[src/rtl/usr_sequencer_if.sv]
// Command channel into usr_sequencer: valid/ready handshake carrying op, step count and data.
// The master drives the command and the slave (the sequencer) returns ready.
interface usr_sequencer_if;
  logic       cmd_valid;
  logic       cmd_ready;
  logic [1:0] cmd_op;
  logic [1:0] cmd_amt;
  logic [3:0] cmd_data;

  modport master (
    output cmd_valid,
    output cmd_op,
    output cmd_amt,
    output cmd_data,
    input  cmd_ready
  );

  modport slave (
    input  cmd_valid,
    input  cmd_op,
    input  cmd_amt,
    input  cmd_data,
    output cmd_ready
  );
endinterface

[src/rtl/usr_sequencer.sv]
// Drives a 4-bit always-shifting universal shift register through mode sequences.
// Between commands it rotates the stored word and flags the aligned phase.
module usr_sequencer (
  input  logic           clk,
  input  logic           reset,
  usr_sequencer_if.slave cmd,
  input  logic [3:0]     usr_q,
  output logic [2:0]     usr_mode,
  output logic           usr_data_in,
  output logic [3:0]     usr_pin,
  output logic           aligned,
  output logic [3:0]     word_out,
  output logic           busy,
  output logic           done
);

  typedef enum logic {ST_IDLE, ST_EXEC} state_t;

  typedef enum logic [1:0] {
    OP_SHIFT_ZERO = 2'b00,
    OP_LOAD       = 2'b01,
    OP_ROTATE     = 2'b10,
    OP_SHIFT_IN   = 2'b11
  } op_t;

  state_t     r_state;
  op_t        r_op;
  logic [1:0] r_phase;
  logic [1:0] r_cnt;
  logic [3:0] r_data;
  logic [3:0] r_word_out;
  logic       r_done;

  logic       w_aligned;
  logic       w_ready;
  op_t        w_cmd_op;

  // The USR rotates once per idle cycle, so it matches the logical word only at phase 0.
  assign w_aligned = (r_state == ST_IDLE) && (r_phase == 2'd0);
  assign w_ready   = (r_state == ST_IDLE) && (r_phase == 2'd3);
  assign w_cmd_op  = op_t'(cmd.cmd_op);

  // NOTE: every register here is state, so it is assigned with <= only; blocking
  // assignments would make the result depend on statement order within the edge.
  always_ff @(posedge clk or posedge reset) begin
    if (reset) begin
      r_state    <= ST_IDLE;
      r_op       <= OP_SHIFT_ZERO;
      r_phase    <= 2'd0;
      r_cnt      <= 2'd0;
      r_data     <= 4'd0;
      r_word_out <= 4'd0;
      r_done     <= 1'b0;
    end else begin
      r_done <= 1'b0;
      if (w_aligned) r_word_out <= usr_q;
      case (r_state)
        ST_IDLE: begin
          r_phase <= r_phase + 2'd1;
          if (w_ready && cmd.cmd_valid) begin
            r_state <= ST_EXEC;
            r_op    <= w_cmd_op;
            r_data  <= cmd.cmd_data;
            r_cnt   <= (w_cmd_op == OP_LOAD) ? 2'd3 : cmd.cmd_amt;
          end
        end
        ST_EXEC: begin
          r_cnt <= r_cnt - 2'd1;
          if (r_cnt == 2'd0) begin
            r_state <= ST_IDLE;
            r_phase <= 2'd0;
            r_done  <= 1'b1;
          end
        end
        default: r_state <= ST_IDLE;
      endcase
    end
  end

  // NOTE: defaults first so every path assigns every output and no latch is inferred.
  always_comb begin
    usr_mode    = 3'd2;
    usr_data_in = 1'b0;
    if (r_state == ST_EXEC) begin
      case (r_op)
        OP_SHIFT_ZERO: usr_mode = 3'd0;
        OP_LOAD:       usr_mode = {1'b1, r_cnt};
        OP_ROTATE:     usr_mode = 3'd2;
        OP_SHIFT_IN: begin
          usr_mode    = 3'd3;
          usr_data_in = r_data[r_cnt];
        end
        default:       usr_mode = 3'd2;
      endcase
    end
  end

  assign cmd.cmd_ready = w_ready;
  assign usr_pin       = r_data;
  assign aligned       = w_aligned;
  assign word_out      = r_word_out;
  assign busy          = (r_state == ST_EXEC);
  assign done          = r_done;

endmodule
[src/flat_wrapper.sv]
// flat-port wrapper written by rule: the top's interface ports become plain ports
module usr_sequencer_flat 
  (clk, reset, usr_q, usr_mode, usr_data_in, usr_pin, aligned, word_out, busy, done, cmd_cmd_valid, cmd_cmd_op, cmd_cmd_amt, cmd_cmd_data, cmd_cmd_ready);
  usr_sequencer_if cmd_i ();
  input  logic clk;
  input  logic reset;
  input  logic [3:0] usr_q;
  output logic [2:0] usr_mode;
  output logic usr_data_in;
  output logic [3:0] usr_pin;
  output logic aligned;
  output logic [3:0] word_out;
  output logic busy;
  output logic done;
  input wire logic [$bits(cmd_i.cmd_valid)-1:0] cmd_cmd_valid;
  input wire logic [$bits(cmd_i.cmd_op)-1:0] cmd_cmd_op;
  input wire logic [$bits(cmd_i.cmd_amt)-1:0] cmd_cmd_amt;
  input wire logic [$bits(cmd_i.cmd_data)-1:0] cmd_cmd_data;
  output wire logic [$bits(cmd_i.cmd_ready)-1:0] cmd_cmd_ready;
  assign cmd_i.cmd_valid = cmd_cmd_valid;
  assign cmd_i.cmd_op = cmd_cmd_op;
  assign cmd_i.cmd_amt = cmd_cmd_amt;
  assign cmd_i.cmd_data = cmd_cmd_data;
  assign cmd_cmd_ready = cmd_i.cmd_ready;
  usr_sequencer u_core (.clk(clk), .reset(reset), .cmd(cmd_i), .usr_q(usr_q), .usr_mode(usr_mode), .usr_data_in(usr_data_in), .usr_pin(usr_pin), .aligned(aligned), .word_out(word_out), .busy(busy), .done(done));
endmodule
[config.mk]
export PLATFORM = ihp-sg13g2
export DESIGN_NAME = usr_sequencer_flat
export DESIGN_NICKNAME = d
export VERILOG_FILES = /design/src/rtl/usr_sequencer_if.sv /design/src/rtl/usr_sequencer.sv /design/src/flat_wrapper.sv
export SDC_FILE = /design/constraint.sdc
export NUM_CORES = 1
export LEC_CHECK = 0
export BUFFER_PORTS_ARGS = -buffer_cell sg13g2_buf_4
export CORE_AREA = 20 20 83 86
export CTS_CLUSTER_DIAMETER = 50
export DETAILED_ROUTE_END_ITERATION = 7
export DIE_AREA = 0 0 103 106
export GPL_TIMING_DRIVEN = 1
export HOLD_SLACK_MARGIN = 0.08
export SLEW_MARGIN = 10
export SYNTH_ARGS = -nofsm -noshare
export SYNTH_HDL_FRONTEND = slang
export SYNTH_SLANG_ARGS = --single-unit
[constraint.sdc]
create_clock -name clk -period 2.35 [get_ports clk]
set_input_delay 0.1175 -clock clk [delete_from_list [all_inputs] [get_ports clk]]
set_output_delay 0.1175 -clock clk [all_outputs]
set_load 0.02 [all_outputs]
[ihp-sg13g2_excerpts/config.mk]
# Excerpt of ihp-sg13g2/config.mk
# The design's config.mk overrides what is set with ?=.
export DONT_USE_CELLS += \
sg13g2_lgcp_1 \
sg13g2_sighold \
sg13g2_slgcp_1 \
sg13g2_dfrbp_2
export IO_PLACER_V ?= Metal2
export IO_PLACER_H ?= Metal3
export CORE_MARGIN ?= 17.5
export PLACE_DENSITY ?= 0.65
export MIN_ROUTING_LAYER    ?= Metal2
export MAX_ROUTING_LAYER    ?= Metal5
[ihp-sg13g2_excerpts/tech.lef]
# Excerpt of ihp-sg13g2/lef/sg13g2_tech.lef
LAYER Metal1
  TYPE ROUTING ;
  DIRECTION HORIZONTAL ;
  PITCH 0.42 ;
  WIDTH 0.16 ;
END Metal1
LAYER Metal2
  TYPE ROUTING ;
  DIRECTION VERTICAL ;
  PITCH 0.48 ;
  WIDTH 0.20 ;
END Metal2
LAYER Metal3
  TYPE ROUTING ;
  DIRECTION HORIZONTAL ;
  PITCH 0.42 ;
  WIDTH 0.20 ;
END Metal3
LAYER Metal4
  TYPE ROUTING ;
  DIRECTION VERTICAL ;
  PITCH 0.48 ;
  WIDTH 0.20 ;
END Metal4
LAYER Metal5
  TYPE ROUTING ;
  DIRECTION HORIZONTAL ;
  PITCH 0.42 ;
  WIDTH 0.20 ;
END Metal5
# Excerpt of ihp-sg13g2/lef/sg13g2_stdcell.lef
SITE CoreSite
  CLASS CORE ;
  SIZE 0.48 BY 3.78 ;
END CoreSite
[ihp-sg13g2_excerpts/setRC.tcl]
# Excerpt of ihp-sg13g2/setRC.tcl
# Resistance in kohm and capacitance in pF, per um of wire. Final timing uses extracted values instead.
set_layer_rc -layer Metal2 -resistance 2.53519E-03 -capacitance 1.69121E-04
set_layer_rc -layer Metal3 -resistance 1.54329E-03 -capacitance 1.82832E-04
set_layer_rc -layer Metal4 -resistance 6.31424E-04 -capacitance 1.66454E-04
set_layer_rc -layer Metal5 -resistance 6.84051E-04 -capacitance 8.57431E-05
set_wire_rc -signal -resistance 2.07259E-03 -capacitance 1.73072E-04
set_wire_rc -clock -resistance 2.48603E-03 -capacitance 1.44812E-04
[ihp-sg13g2_excerpts/cells.lib]
/* Excerpt of the cell library that the flow read, with its values unchanged. Cells: for some kinds
   of gate, the type with the most total area after synthesis of run 1. Some cells of the worst
   setup path after synthesis of run 1 are included. Some of that path's arcs have their delay
   table, with only the index points near the path's slews and loads. Where several tables fit an
   arc's edges, the slowest sets its delay; tables that set no delay on this path are left out.
   Other cells, attributes and tables are omitted. */
/* ihp-sg13g2/lib/sg13g2_stdcell_typ_1p20V_25C.lib */
library (sg13g2_stdcell_typ_1p20V_25C) {
  delay_model : table_lookup;
  capacitive_load_unit (1,pf);
  leakage_power_unit : "1pW";
  time_unit : "1ns";
  voltage_unit : "1V";
  input_threshold_pct_fall : 50;
  input_threshold_pct_rise : 50;
  nom_temperature : 25;
  nom_voltage : 1.2;
  output_threshold_pct_fall : 50;
  output_threshold_pct_rise : 50;
  slew_lower_threshold_pct_fall : 20;
  slew_lower_threshold_pct_rise : 20;
  slew_upper_threshold_pct_fall : 80;
  slew_upper_threshold_pct_rise : 80;
  operating_conditions (sg13g2_stdcell_typ_1p20V_25C) {
    process : 1;
    temperature : 25;
    voltage : 1.2;
  }
  lu_table_template (TIMING_DELAY_7x7ds1) {
    variable_1 : input_net_transition;
    variable_2 : total_output_net_capacitance;
  }
  cell (sg13g2_a21o_1) {
    area : 12.7008;
    pin (X) {
      direction : "output";
      function : "((A1*A2)+B1)";
      timing () {
        related_pin : "A2";
        timing_sense : positive_unate;
        timing_type : combinational;
        when : "!B1";
        cell_fall (TIMING_DELAY_7x7ds1) {
          index_1 ("0.0186, 0.0966");
          index_2 ("0.001, 0.0234");
          values ( \
            "0.100553, 0.165033", \
            "0.131804, 0.196942" \
          );
        }
      }
    }
    pin (A1) {
      direction : "input";
      capacitance : 0.00271758;
    }
    pin (A2) {
      direction : "input";
      capacitance : 0.00280734;
    }
    pin (B1) {
      direction : "input";
      capacitance : 0.00263163;
    }
  }
  cell (sg13g2_buf_4) {
    area : 14.5152;
    cell_leakage_power : 337.354;
    pin (X) {
      direction : "output";
      function : "A";
      timing () {
        related_pin : "A";
        timing_sense : positive_unate;
        timing_type : combinational;
        cell_fall (TIMING_DELAY_7x7ds1) {
          index_1 ("0.0186, 0.0966");
          index_2 ("0.001, 0.0936");
          values ( \
            "0.0624446, 0.126646", \
            "0.0998451, 0.165055" \
          );
        }
      }
    }
    pin (A) {
      direction : "input";
      capacitance : 0.00370215;
    }
  }
  cell (sg13g2_dfrbpq_1) {
    area : 48.9888;
    cell_leakage_power : 510.516;
    pin (Q) {
      direction : "output";
      function : "IQ";
      timing () {
        related_pin : "CLK";
        timing_sense : non_unate;
        timing_type : rising_edge;
        cell_rise (TIMING_DELAY_7x7ds1) {
          index_1 ("0.0186, 0.0966, 0.174");
          index_2 ("0.001, 0.0234");
          values ( \
            "0.156312, 0.221556", \
            "0.193883, 0.259702", \
            "0.219552, 0.28525" \
          );
        }
      }
    }
    pin (CLK) {
      direction : "input";
      capacitance : 0.00276968;
    }
    pin (D) {
      direction : "input";
      capacitance : 0.00141962;
    }
    pin (RESET_B) {
      direction : "input";
      capacitance : 0.00508666;
    }
    ff (IQ,IQN) {
      clear : "RESET_B'";
      clocked_on : "CLK";
      next_state : "D";
    }
  }
  cell (sg13g2_mux2_1) {
    area : 18.144;
    cell_leakage_power : 246.339;
    pin (X) {
      direction : "output";
      function : "(!S*A0)+(S*A1)";
    }
    pin (A0) {
      direction : "input";
      capacitance : 0.00278055;
    }
    pin (A1) {
      direction : "input";
      capacitance : 0.00288461;
    }
    pin (S) {
      direction : "input";
      capacitance : 0.00505031;
    }
  }
  cell (sg13g2_nand3_1) {
    area : 9.072;
    pin (Y) {
      direction : "output";
      function : "!(A*B*C)";
      timing () {
        related_pin : "C";
        timing_sense : negative_unate;
        timing_type : combinational;
        cell_fall (TIMING_DELAY_7x7ds1) {
          index_1 ("0.0186, 0.0966, 0.174");
          index_2 ("0.001, 0.0234");
          values ( \
            "0.0571511, 0.192513", \
            "0.0828929, 0.223763", \
            "0.099889, 0.250183" \
          );
        }
      }
    }
    pin (A) {
      direction : "input";
      capacitance : 0.00287977;
    }
    pin (B) {
      direction : "input";
      capacitance : 0.00300949;
    }
    pin (C) {
      direction : "input";
      capacitance : 0.00297917;
    }
  }
  cell (sg13g2_nor2_1) {
    area : 7.2576;
    cell_leakage_power : 82.9235;
    pin (Y) {
      direction : "output";
      function : "!(A+B)";
    }
    pin (A) {
      direction : "input";
      capacitance : 0.00304068;
    }
    pin (B) {
      direction : "input";
      capacitance : 0.00291906;
    }
  }
  cell (sg13g2_nor2b_2) {
    area : 12.7008;
    pin (Y) {
      direction : "output";
      function : "!(A+!B_N)";
      timing () {
        related_pin : "B_N";
        timing_sense : positive_unate;
        timing_type : combinational;
        cell_rise (TIMING_DELAY_7x7ds1) {
          index_1 ("0.0186, 0.0966");
          index_2 ("0.001, 0.0468");
          values ( \
            "0.0785573, 0.213982", \
            "0.116584, 0.252127" \
          );
        }
      }
    }
    pin (A) {
      direction : "input";
      capacitance : 0.00567165;
    }
    pin (B_N) {
      direction : "input";
      capacitance : 0.00268047;
    }
  }
  cell (sg13g2_o21ai_1) {
    area : 9.072;
    cell_leakage_power : 126.64;
    pin (Y) {
      direction : "output";
      function : "!((A1+A2)*B1)";
    }
    pin (A1) {
      direction : "input";
      capacitance : 0.00337155;
    }
    pin (A2) {
      direction : "input";
      capacitance : 0.0033406;
    }
    pin (B1) {
      direction : "input";
      capacitance : 0.00320963;
    }
  }
}
## Word-level counts from Yosys, hierarchy flattened

Index checks and enable logic that the tools add are counted.

- Bits in registers: 16
- Word-level logic and storage cells: 41
- Input bits: 15
- Output and inout port bits: 16

- Add/sub/neg operators: 2
- Reductions and logical operators: 7
- Bitwise operators: 1
- Eq/ne operators: 7
- Order comparisons: 1
- Multiplexer cells: 16

Operator list:

| kind | number |
|---|---|
| $pmux W3 S4 | 1 |
| $pmux W2 S2 | 2 |
| $mux W1 | 7 |
| $eq A2 B2 Y1 const B | 3 |
| $logic_not A2 Y1 | 3 |
| $mux W2 | 3 |
| $eq A2 B1 Y1 const B | 2 |
| $ne A2 B2 Y1 const B | 2 |
| $logic_and A1 B1 Y1 | 3 |
| $lt A2 B3 Y1 const B | 1 |
| $mux W3 | 1 |
| $add A2 B1 Y2 const B | 1 |
| $bmux W1 S2 | 1 |
| $pmux W1 S2 | 1 |
| $reduce_and A2 Y1 | 1 |
| $sub A2 B1 Y2 const B | 1 |
| $not A1 Y1 | 1 |

## Longest topological paths before layout

Gate-level depths: netlist of run 1.

- Depth after elaboration: 5
- Depth in mapped cells: 5
- Gate-level depth less buffers: 4

## Worst setup path before layout of run 1

OpenSTA, ideal clock, no wires.

- Path type: register -> register
- From: register u_core.r_phase[0]
- To: register u_core.r_cnt[0]
- Library setup time: 0.119 ns
- Setup slack: 1.508 ns
- Stages on the path, launching flop included: 6
- Clock period less this slack: 0.842 ns
- Arrival time: 0.723 ns
- Path buffers: 1
- Cells stage by stage: dfrbpq_1 > nor2b_2 > nand3_1 > buf_4 > nor2b_1 > a21o_1

- Longest elaborated chain between the ends: 4

Ends and longest elaborated chain:

| item | line | text |
|---|---|---|
| start: declaration | usr_sequencer.sv:28 | `logic [1:0] r_phase;` |
| start signal: assignment | usr_sequencer.sv:59 | `r_phase <= r_phase + 2'd1;` |
| $eq A2 B2 Y1 | usr_sequencer.sv:40 | `assign w_ready = (r_state == ST_IDLE) && (r_phase == 2'd3);` |
| $logic_and A1 B1 Y1 | usr_sequencer.sv:40 |  |
| $logic_and A1 B1 Y1 | usr_sequencer.sv:60 | `if (w_ready && cmd.cmd_valid) begin` |
| $ne A2 B2 Y1 (no line) | -- |  |
| end signal: assignment | usr_sequencer.sv:64 | `r_cnt <= (w_cmd_op == OP_LOAD) ? 2'd3 : cmd.cmd_amt;` |
| end signal: assignment | usr_sequencer.sv:68 | `r_cnt <= r_cnt - 2'd1;` |
| end: declaration | usr_sequencer.sv:29 | `logic [1:0] r_cnt;` |

Every way passes these cells.
A chain may end at the register's enable or synchronous reset.

## Worst setup path after layout of run 1

- From: register u_core.r_phase[0]
- To: register u_core.r_data[0] (netlist: u_core.usr_pin[0])

- Longest elaborated chain between the ends: 4

Ends and longest elaborated chain:

| item | line | text |
|---|---|---|
| $eq A2 B2 Y1 | usr_sequencer.sv:40 |  |
| $logic_and A1 B1 Y1 | usr_sequencer.sv:40 |  |
| $logic_and A1 B1 Y1 | usr_sequencer.sv:60 |  |
| $reduce_and A2 Y1 (no line) | -- |  |
| end signal: assignment | usr_sequencer.sv:63 | `r_data <= cmd.cmd_data;` |
| end: declaration | usr_sequencer.sv:30 | `logic [3:0] r_data;` |

Every way passes these cells.

## The excerpt's cells in the synthesized netlist of run 1

Cells by type:

| library cell | number | area of all instances (um^2) |
|---|---|---|
| dfrbpq_1 | 16 | 783.8 |
| mux2_1 | 11 | 199.6 |
| o21ai_1 | 6 | 54.4 |
| nor2_1 | 7 | 50.8 |
| buf_4 | 2 | 29.0 |
| a21o_1 | 2 | 25.4 |
| nor2b_2 | 1 | 12.7 |
| nand3_1 | 1 | 9.1 |
| other types (9) | 14 | 166.9 |
| all cells | 60 | 1331.8 |

## Cell delays on the worst setup path before layout of run 1

OpenSTA, ideal clock, no wires.

- Path type: register -> register
- Launch clock arrival: 0.0000 ns

Arcs:

| library cell | timing arc | transitions | input slew (ns) | load capacitance (pF) | arc delay (ns) |
|---|---|---|---|---|---|
| dfrbpq_1 | CLK to Q | rise to rise | 0.0000 | 0.0186 | 0.1985 |
| nor2b_2 | B_N to Y | rise to rise | 0.0847 | 0.0085 | 0.1330 |
| nand3_1 | C to Y | rise to fall | 0.0687 | 0.0036 | 0.0895 |
| buf_4 | A to X | fall to fall | 0.0636 | 0.0417 | 0.1125 |
| nor2b_1 | B_N to Y | fall to fall | 0.0470 | 0.0055 | 0.0821 |
| a21o_1 | A2 to X | fall to fall | 0.0319 | 0.0014 | 0.1071 |

- Arrival time: 0.7227 ns
- Data required time: 2.2311 ns
- Setup slack: 1.5084 ns

==> metrics.txt, run 1 <==
Hold-fix buffers, CTS=0; area occupied by multi-input gates=around 500 um2; Post-synth top cells=16 x dfrbpq_1, 11 x mux2_1, 7 x nor2_1; hold path depth=2; worst r2r dst=u_core.usr_pin[0]$_DFFE_PP0P_; Gate power share=0.366; Final #Nets=114; GP Congestion=0.5428; starting density of the core=0.3529; clock root buffer=buf_2; total power=around 1.1 mW; internal power=842.3 uW; Worst Hold Path EP=u_core.word_out[2]$_DFFE_PP0P_; synth top area cells=dfrbpq_1 59%, mux2_1 15%, o21ai_1 4.1%; worst-path maximum fanout=6; Total Routed Length=about 2700 um; core area=~3800 um2; Remaining Overflow, GRT=0; placed instance area=between 1500 and 2000 um2; # Taps=0; postcts setup bufs=0; setup repair after global routing missed its margin=no; Reg2Reg Depth=4; DRC errors left=0; Non-Filler Instances=97; Slew @ Worst Pin=approximately 0.25 ns; Leakage Power=approximately 130 nW; largest area contributor in the netlist=dfrbpq_1; Longest Clk Path Bufs=2; DR iter-0 viols=48; Post-CTS Resized=0; Critical Path RT=between 2 and 2.5 ns; Max-Cap Viols=0; Seq/Total Area, Yosys=0.5886; FMAX=between 900 and 1000 MHz; initial antenna violation count=0; startpoint type of the worst setup path=register; largest net degree at the start of global routing=9; first-pass GRT wire length=around 4200 um; Filler cells=229; Die W=103 um; reg-to-reg startpoint=u_core.r_phase[0]$_DFFE_PP0P_; cell with the most instances after synthesis=dfrbpq_1; via count=about 550; Clock transition at path regs=~0.060 ns; Reg2Reg Setup Slack=roughly 1.2 ns; Clock Skew=between 0.009 and 0.01 ns; Slew Viols, Final=0; Ant. Diodes=0; TritonRoute pass-1 iters=4; crit end category=register; Final min period=between 1 and 1.5 ns; CTS tree=built; proportion of netlist area held by the largest area contributor=0.5886; Die Y=106 um; Cells after Synth=60; clock power share=0.086; DR WL/cell=~28 um; Mapped Area=1332 um2; Rows=16; Seq. cell area=~780 um2; outcome=finished, final reports clean; dpl hpwl=~2200 um; die area=10920 um2; total number of yosys warnings=1; synthesis-stage register bit count=16; Mapped Nets=between 70 and 80; Design Area, Final=about 1800 um2; Main synth FF type=dfrbpq_1; TritonCTS Buffers=5; pwr/cell area=~630 nW/um2; Avg Cell Area, Syn=22.20 um2; synth unique cells=17; share of layout cells above drive strength 1=0.3814; Crit Path Category=reg2reg; maximum vdd ir drop=between 3 and 4 mV; vias per cell=about 5.6; max-fanout violation count=0; Final setup viols=0; switching part of the total=0.2674; Fin Setup TNS=0 ns; H-tree depth=2; Slew Limit Headroom=0.9002; Buffers on Ports=30; Post-DRT Antenna Nets=0; Min-Delay Path Class=in2reg; clk sinks=16; Boundary Pins=31; gr usage total=0.03757; Worst Hold Launch=usr_q[2]; Clk Latency, worst-skew pair=0.18 ns; Reg power frac=0.548; vias in the first global route=between 500 and 600; Syn-to-layout area delta=36.10%; final hold vios=0; Inst Count DP=92; Psw=between 300 and 400 uW; Data arrival, critical path=roughly 1.2 ns; Final period util=0.4713
-- how the worst max path moves through the flow --
stage,start,to,slack (ns),depth (start not counted)
CTS,u_core.r_phase[0]$_DFFE_PP0P_,u_core.usr_pin[0]$_DFFE_PP0P_,1.24,4
floorplan,u_core.r_phase[0]$_DFFE_PP0P_,u_core.r_cnt[0]$_DFFE_PP0P_,1.51,5
finish,u_core.r_phase[0]$_DFFE_PP0P_,u_core.usr_pin[0]$_DFFE_PP0P_,1.24,4
global placement,u_core.r_phase[0]$_DFFE_PP0P_,u_core.usr_pin[3]$_DFFE_PP0P_,1.31,4
detailed placement,u_core.r_phase[0]$_DFFE_PP0P_,u_core.usr_pin[0]$_DFFE_PP0P_,1.26,4
global route,u_core.r_phase[0]$_DFFE_PP0P_,u_core.usr_pin[0]$_DFFE_PP0P_,1.17,4
-- power groups by stage --
stage	Clock [mW]	Sequential (mW)	Combinational, mW
2_1_floorplan	0	0.659	0.216
3_3_place_gp	0	0.632	0.423
3_5_place_dp	0	0.639	0.424
4_1_cts	0.103	0.632	0.429
5_1_grt	0.112	0.643	0.458
6_report	0.0987	0.630	0.421
-- registers in the layout (all words and copies together), names as in the netlist --
register         flops
u_core.busy          1
u_core.done          1
u_core.r_cnt         2
u_core.r_op          2
u_core.r_phase       2
u_core.usr_pin       4
u_core.word_out      4
-- final cells by class --
cell class / instances / area share
Sequential cell: 16 / 0.4324
Timing Repair Buffer: 34 / 0.2563
Multi-Input combinational cell: 41 / 0.2833
Clock buffer: 5 / 0.02502
Inverter: 1 / 0.003003
-- per-layer routing --
| layer | track usage | wire length, um | vias up |
|---|---|---|---|
| Metal4 | 0 | 28 | 0 |
| Metal5 | 0 | 0 | - |
| Metal3 | 0.06452 | 1325 | 6 |
| Metal2 | 0.08920 | 1385 | 242 |
| Metal1 | - | - | 297 |
-- placed cells by master, fill, tap and decap left out, types with 2 or more instances in the layout --
cell type and instances:
mux2_1 11, a21o_1 2, nor2b_1 2, nor2_1 7, and2_1 2, buf_4 30, buf_2 5, nand3b_1 2
buf_1 4, o21ai_1 6, dfrbpq_1 16, nand2_1 3
-- worst max-delay path: stages (launching register included) --
cell and delay (ns):
dfrbpq_1 0.24, nor2b_2 0.15, nand3_1 0.25, buf_1 0.20, mux2_1 0.16
-- per-stage QoR --
stage               utilization  setup WS [ns]  hold WS (ns)
CTS                      0.4803          1.243        0.1148
global placement         0.4683          1.308        0.3123
finish                   0.4803          1.242        0.1250
detailed placement       0.4683          1.257        0.3136
global route             0.4803          1.166        0.1056
floorplan                     -          1.508        0.2467
-- cell families (layout without fill, tap and decap cells) --
logic type,Yosys count,count (layout),share of synthesized area
and+or+nand+nor,21,21,0.1471
buffers and inverters,3,40,0.02589
muxes,12,12,0.1785
DFF,16,16,0.5886
AOI/OAI and AO/OA,8,8,0.05995
No activity file was read; power rests on OpenSTA's default activity.
==> run 2: changes to the inputs <==
==> constraint.sdc (replaced) <==
create_clock -name clk -period 1 [get_ports clk]
set_input_delay 0.05 -clock clk [delete_from_list [all_inputs] [get_ports clk]]
set_output_delay 0.05 -clock clk [all_outputs]
set_load 0.02 [all_outputs]
==> run 2 against run 1 <==
Compared with the run above:
- sequential share of layout area fell by 4.4 points
- clock skew decreased by 0.0038 ns
- critical path depth shrank 1
- final cell count is 13% higher
- first-iteration DRC count is 17% lower
- utilization rose by 5.6 points
- critical path type is now reg2out
==> metrics.txt, run 2 (synthesis gave the netlist of run 1 again) <==
Leakage Power=129.4 nW (-3.3%); vias in the first global route=626 (+5.2%); DR WL/cell=26.14 um (-7.4%); Remaining Overflow, GRT=0 (unchanged); Buffers on Ports=30 (unchanged); Post-DRT Antenna Nets=0 (unchanged); Clock transition at path regs=0.05 ns (about the same); max-fanout violation count=0 (unchanged); H-tree depth=2 (unchanged); Clock Skew=0.006002 ns (-0.003753 ns); # Taps=0 (unchanged); DR iter-0 viols=40 (-17%); Die Y=106 um (unchanged); crit path from=u_core.r_cnt[0]$_DFFE_PP0P_; Ant. Diodes=0 (unchanged); final setup margin=0.05323 ns (-1.189 ns); worst-path maximum fanout=7 (+1); Final Core Density=0.5361 (+0.05577); CTS tree=built; final hold vios=0 (unchanged); gr usage total=0.04017 (+0.002601); first-pass GRT wire length=4456 um (+7.1%); startpoint type of the worst setup path=register; dpl hpwl=2323 um (+3.4%); crit end category=output pin; Total Routed Length=2875 um (+5.0%); placed instance area=1798 um2 (+1.7%); Rows=16 (unchanged); vias per cell=5.382 (-4.2%); FMAX=between 1000 and 1500 MHz; Final #Nets=127 (+11%); commonest cells after routing, fill and taps aside=33 x buf_4, 15 x dfrbpq_1, 11 x mux2_1; die area=10920 um2 (unchanged); reg-to-reg startpoint=u_core.r_phase[0]$_DFFE_PP0P_; Reg2Reg Depth=5 (+1); largest net degree at the start of global routing=9 (unchanged); DRC errors left=0 (unchanged); Fin Setup TNS=0 ns (unchanged); initial antenna violation count=0 (unchanged); Boundary Pins=31 (unchanged); Design Area, Final=2023 um2 (+12%); Slew Viols, Final=0 (unchanged); clock root buffer=buf_2; Final period util=0.9468; via count=592 (+8.6%); Syn-to-layout area delta=51.91%; Final min period=around 0.95 ns; most common cell after layout, fill and taps aside=buf_4; share of layout cells above drive strength 1=0.3818 (about the same); setup repair after global routing missed its margin=no; Longest Clk Path Bufs=2 (unchanged); Final setup viols=0 (unchanged); outcome=finished, final reports clean; Data arrival, critical path=0.90 ns (-0.27 ns); postcts setup bufs=0 (unchanged); Max-Cap Viols=0 (unchanged); Slew Limit Headroom=0.9091 (+0.008840); TritonCTS Buffers=5 (unchanged); Crit Path Category=reg2out; pwr/cell area=1372 nW/um2 (+120%); Place WS=0.1155 ns (-1.142 ns); TritonRoute pass-1 iters=4 (unchanged); Min-Delay Path Class=in2async; Slew @ Worst Pin=0.2280 ns (-0.02217 ns); GP Congestion=0.5398 (-0.55%); Clk Latency, worst-skew pair=0.18 ns (about the same); starting density of the core=0.3529 (unchanged); Die W=103 um (unchanged); Critical Path RT=0.95 ns (-1.46 ns); clk sinks=16 (unchanged); core area=3774 um2 (unchanged); maximum vdd ir drop=8.314 mV (+130%)
run 2: cell types whose count changed in the layout (fill, tap and decap cells not counted):
cell and delta:
buf_2 +1, dlygate4sd3_1 +10, dfrbpq_2 +1, buf_1 -1
buf_4 +3, dfrbpq_1 -1
run 2: per-layer routing:
| metal | global-route usage | wire length, um | part of all wire |
|---|---|---|---|
| Metal3 | 0.06188 | 1318 | 0.46 |
| Metal4 | 0 | 24 | 0.0083 |
| Metal2 | 0.1053 | 1532 | 0.53 |
| Metal5 | 0 | 0 | 0 |
run 2: what timing repair did:
action                     4_1_cts  5_1_grt
hold endpoints to repair        10        0
setup endpoints to repair        1        2
resized for setup                2        3
hold buffers                    10        0
run 2: through the flow:
| stage | std cells | hold WS, ns | power (mW) |
|---|---|---|---|
| floorplan | 60 | 0.1792 | 2.055 |
| global placement | 95 | 0.2443 | 2.507 |
| detailed placement | 95 | 0.2451 | 2.528 |
| CTS | 110 | 0.09332 | 2.797 |
| global route | 110 | 0.09625 | 2.933 |
| finish | 110 | 0.09960 | 2.775 |
run 2: layout make-up:
type	instances	area (um2)
inverters	1	5.443
repair buffers	47	673.1
multi-input cells	41	513.5
fillers	197	1751
clock buffers	5	45.36
flip-flops and latches	16	785.6
run 2: final timing paths:
check,endpoint,slack (ns)
worst max-delay path,usr_data_in,0.05
worst min-delay path,u_core.done$_DFF_PP0_,0.1
worst max register to register,u_core.usr_pin[2]$_DFFE_PP0P_,0.13
worst min register to register,u_core.word_out[0]$_DFFE_PP0P_,0.33
max in group asynchronous,u_core.usr_pin[3]$_DFFE_PP0P_,0.60
min in group clk,u_core.busy$_DFF_PP0_,0.16
run 2: power breakdown:
group / total (mW) / switching, mW / internal [mW]
sequential: 1.47 / 0.172 / 1.30
combinational: 1.07 / 0.430 / 0.645
clock: 0.231 / 0.132 / 0.0987
total: 2.77 / 0.734 / 2.04
run 2: critical path, stage by stage (launching register included):
cell	delay, ns
dfrbpq_2	0.23
mux4_1	0.22
and4_1	0.17
buf_4	0.10
==> run 3: changes to the inputs <==
--- a/config.mk
+++ b/config.mk
@@ -7,6 +7,7 @@
 export LEC_CHECK = 0
 export BUFFER_PORTS_ARGS = -buffer_cell sg13g2_buf_4
 export CORE_AREA = 20 20 83 86
+export CTS_BUF_LIST = sg13g2_buf_16
 export CTS_CLUSTER_DIAMETER = 50
 export DETAILED_ROUTE_END_ITERATION = 7
 export DIE_AREA = 0 0 103 106
==> run 3 against run 2 <==
Compared with the run above:
- via count shrank 6.3%
- highest routed layer is now Metal3
- power up 25%
- largest cell class unchanged
- maximum frequency rose by 2.2%
- design area grew 0.18%
- sequential share of layout area fell by 0.16 points
- register-to-register slack barely moved
- sequential power barely moved
==> metrics.txt, run 3 (synthesis gave the netlist of run 1 again) <==
outcome=finished, final reports clean; die area=10920 um2 (unchanged); Die W=103 um (unchanged); Clk Latency, worst-skew pair=0.13 ns (-0.05 ns); Filler cells=198 (+0.51%); Post-DRT Antenna Nets=0 (unchanged); Total Routed Length=2806 um (-2.4%); pwr/cell area=1705 nW/um2 (+24%); max-fanout violation count=0 (unchanged); TritonRoute pass-1 iters=4 (unchanged); # Taps=0 (unchanged); CTS tree=built; vias per cell=5.550 (+3.1%); Rows=16 (unchanged); vias in the first global route=598 (-4.5%); FMAX=1080 MHz (+2.2%); Ant. Diodes=0 (unchanged); dpl hpwl=2323 um (unchanged); GP Congestion=0.5398 (unchanged); H-tree depth=2 (unchanged); Clock Skew=0.0009678 ns (-0.005034 ns); first-pass GRT wire length=4356 um (-2.2%); maximum vdd ir drop=11.04 mV (+33%); Fin Hold WS=0.1116 ns (+0.01202 ns); Data arrival, critical path=0.88 ns (-0.02 ns); Clock transition at path regs=0.02 ns (-0.03 ns); Critical Path RT=0.95 ns (about the same); Slew Limit Headroom=0.9071 (-0.001925); setup repair after global routing missed its margin=no; Slew @ Worst Pin=0.2328 ns (+0.004826 ns); starting density of the core=0.3529 (unchanged); TritonCTS Buffers=5 (unchanged); Crit Path Category=reg2out; Fin Setup TNS=0 ns (unchanged); Final period util=0.9259 (-0.02083); worst-path maximum fanout=8 (+1); Slew Viols, Final=0 (unchanged); crit end category=output pin; gr usage total=0.03959 (-0.0005780); core area=3774 um2 (unchanged); DRC errors left=0 (unchanged); Leakage Power=130.1 nW (+0.57%); Final #Nets=117 (-7.9%); largest net degree at the start of global routing=9 (unchanged); final hold vios=0 (unchanged); Final setup viols=0 (unchanged); startpoint type of the worst setup path=register; clock root buffer=buf_16; Buffers on Ports=30 (unchanged); Boundary Pins=31 (unchanged); Die Y=106 um (unchanged); clk sinks=16 (unchanged); DR iter-0 viols=30 (-25%); share of layout cells above drive strength 1=0.4000 (+0.01818); initial antenna violation count=0 (unchanged); DR WL/cell=28.06 um (+7.4%); via count=555 (-6.3%); Max-Cap Viols=0 (unchanged); commonest cells after routing, fill and taps aside=31 x buf_4, 16 x dfrbpq_1, 11 x mux2_1; Longest Clk Path Bufs=2 (unchanged); Final min period=0.9259 ns (-0.02083 ns); Min-Delay Path Class=in2reg; Remaining Overflow, GRT=0 (unchanged); Syn-to-layout area delta=52.18%; most common cell after layout, fill and taps aside=buf_4
run 3: worst paths after layout:
| check | start | end | slack (ns) | cells after the start |
|---|---|---|---|---|
| setup / recovery | u_core.busy$_DFF_PP0_ | usr_data_in | 0.07 | 4 |
| hold / removal | cmd_cmd_data[3] | u_core.usr_pin[3]$_DFFE_PP0P_ | 0.11 | 2 |
| setup reg to reg | u_core.r_phase[0]$_DFFE_PP0P_ | u_core.usr_pin[0]$_DFFE_PP0P_ | 0.14 | 5 |
| hold reg to reg | u_core.word_out[0]$_DFFE_PP0P_ | u_core.word_out[0]$_DFFE_PP0P_ | 0.32 | 1 |
| max in group asynchronous | reset | u_core.usr_pin[2]$_DFFE_PP0P_ | 0.56 | 3 |
| min in group asynchronous | reset | u_core.done$_DFF_PP0_ | 0.15 | 2 |
run 3: power by group:
group          switching, mW  total [mW]  internal (mW)
clock network          0.222       0.948          0.726
logic                  0.427        1.04          0.611
registers              0.171        1.47           1.30
run 3: final cells by class:
type | count | area, um2 | area share
multi-input cells | 41 | 513.5 | 0.2534
inverters | 1 | 5.443 | 0.002686
flip-flops and latches | 16 | 783.8 | 0.3868
repair buffers | 37 | 497.1 | 0.2453
clock buffers | 5 | 226.8 | 0.1119
run 3: worst max-delay path: stages, from the launching register on:
cell	delay, ns
dfrbpq_1	0.18
buf_1	0.14
buf_2	0.15
and4_1	0.17
buf_4	0.10
run 3: stage by stage:
stage	setup slack, ns	power (mW)	instance area (um2)	instances	utilization
floorplan	0.1584	2.055	1332	60	-
global placement	0.1272	2.507	1798	95	0.4764
detailed placement	0.1155	2.528	1798	95	0.4764
CTS	0.003710	3.491	2025	100	0.5365
global route	0.004584	3.613	2027	100	0.5370
finish	0.07406	3.456	2027	100	0.5370
run 3: what timing repair did:
action	4_1_cts	5_1_grt
setup buffers	0	0
endpoints found under the setup margin	0	1
gates resized for setup	0	1
hold buffers	0	0
run 3: metal layers:
layer | up-vias | routed length [um] | GRT usage
Metal5 | - | 0 | 0
Metal4 | 0 | 0 | 0
Metal3 | 0 | 1284 | 0.06057
Metal1 | 305 | - | -
Metal2 | 250 | 1521 | 0.1044
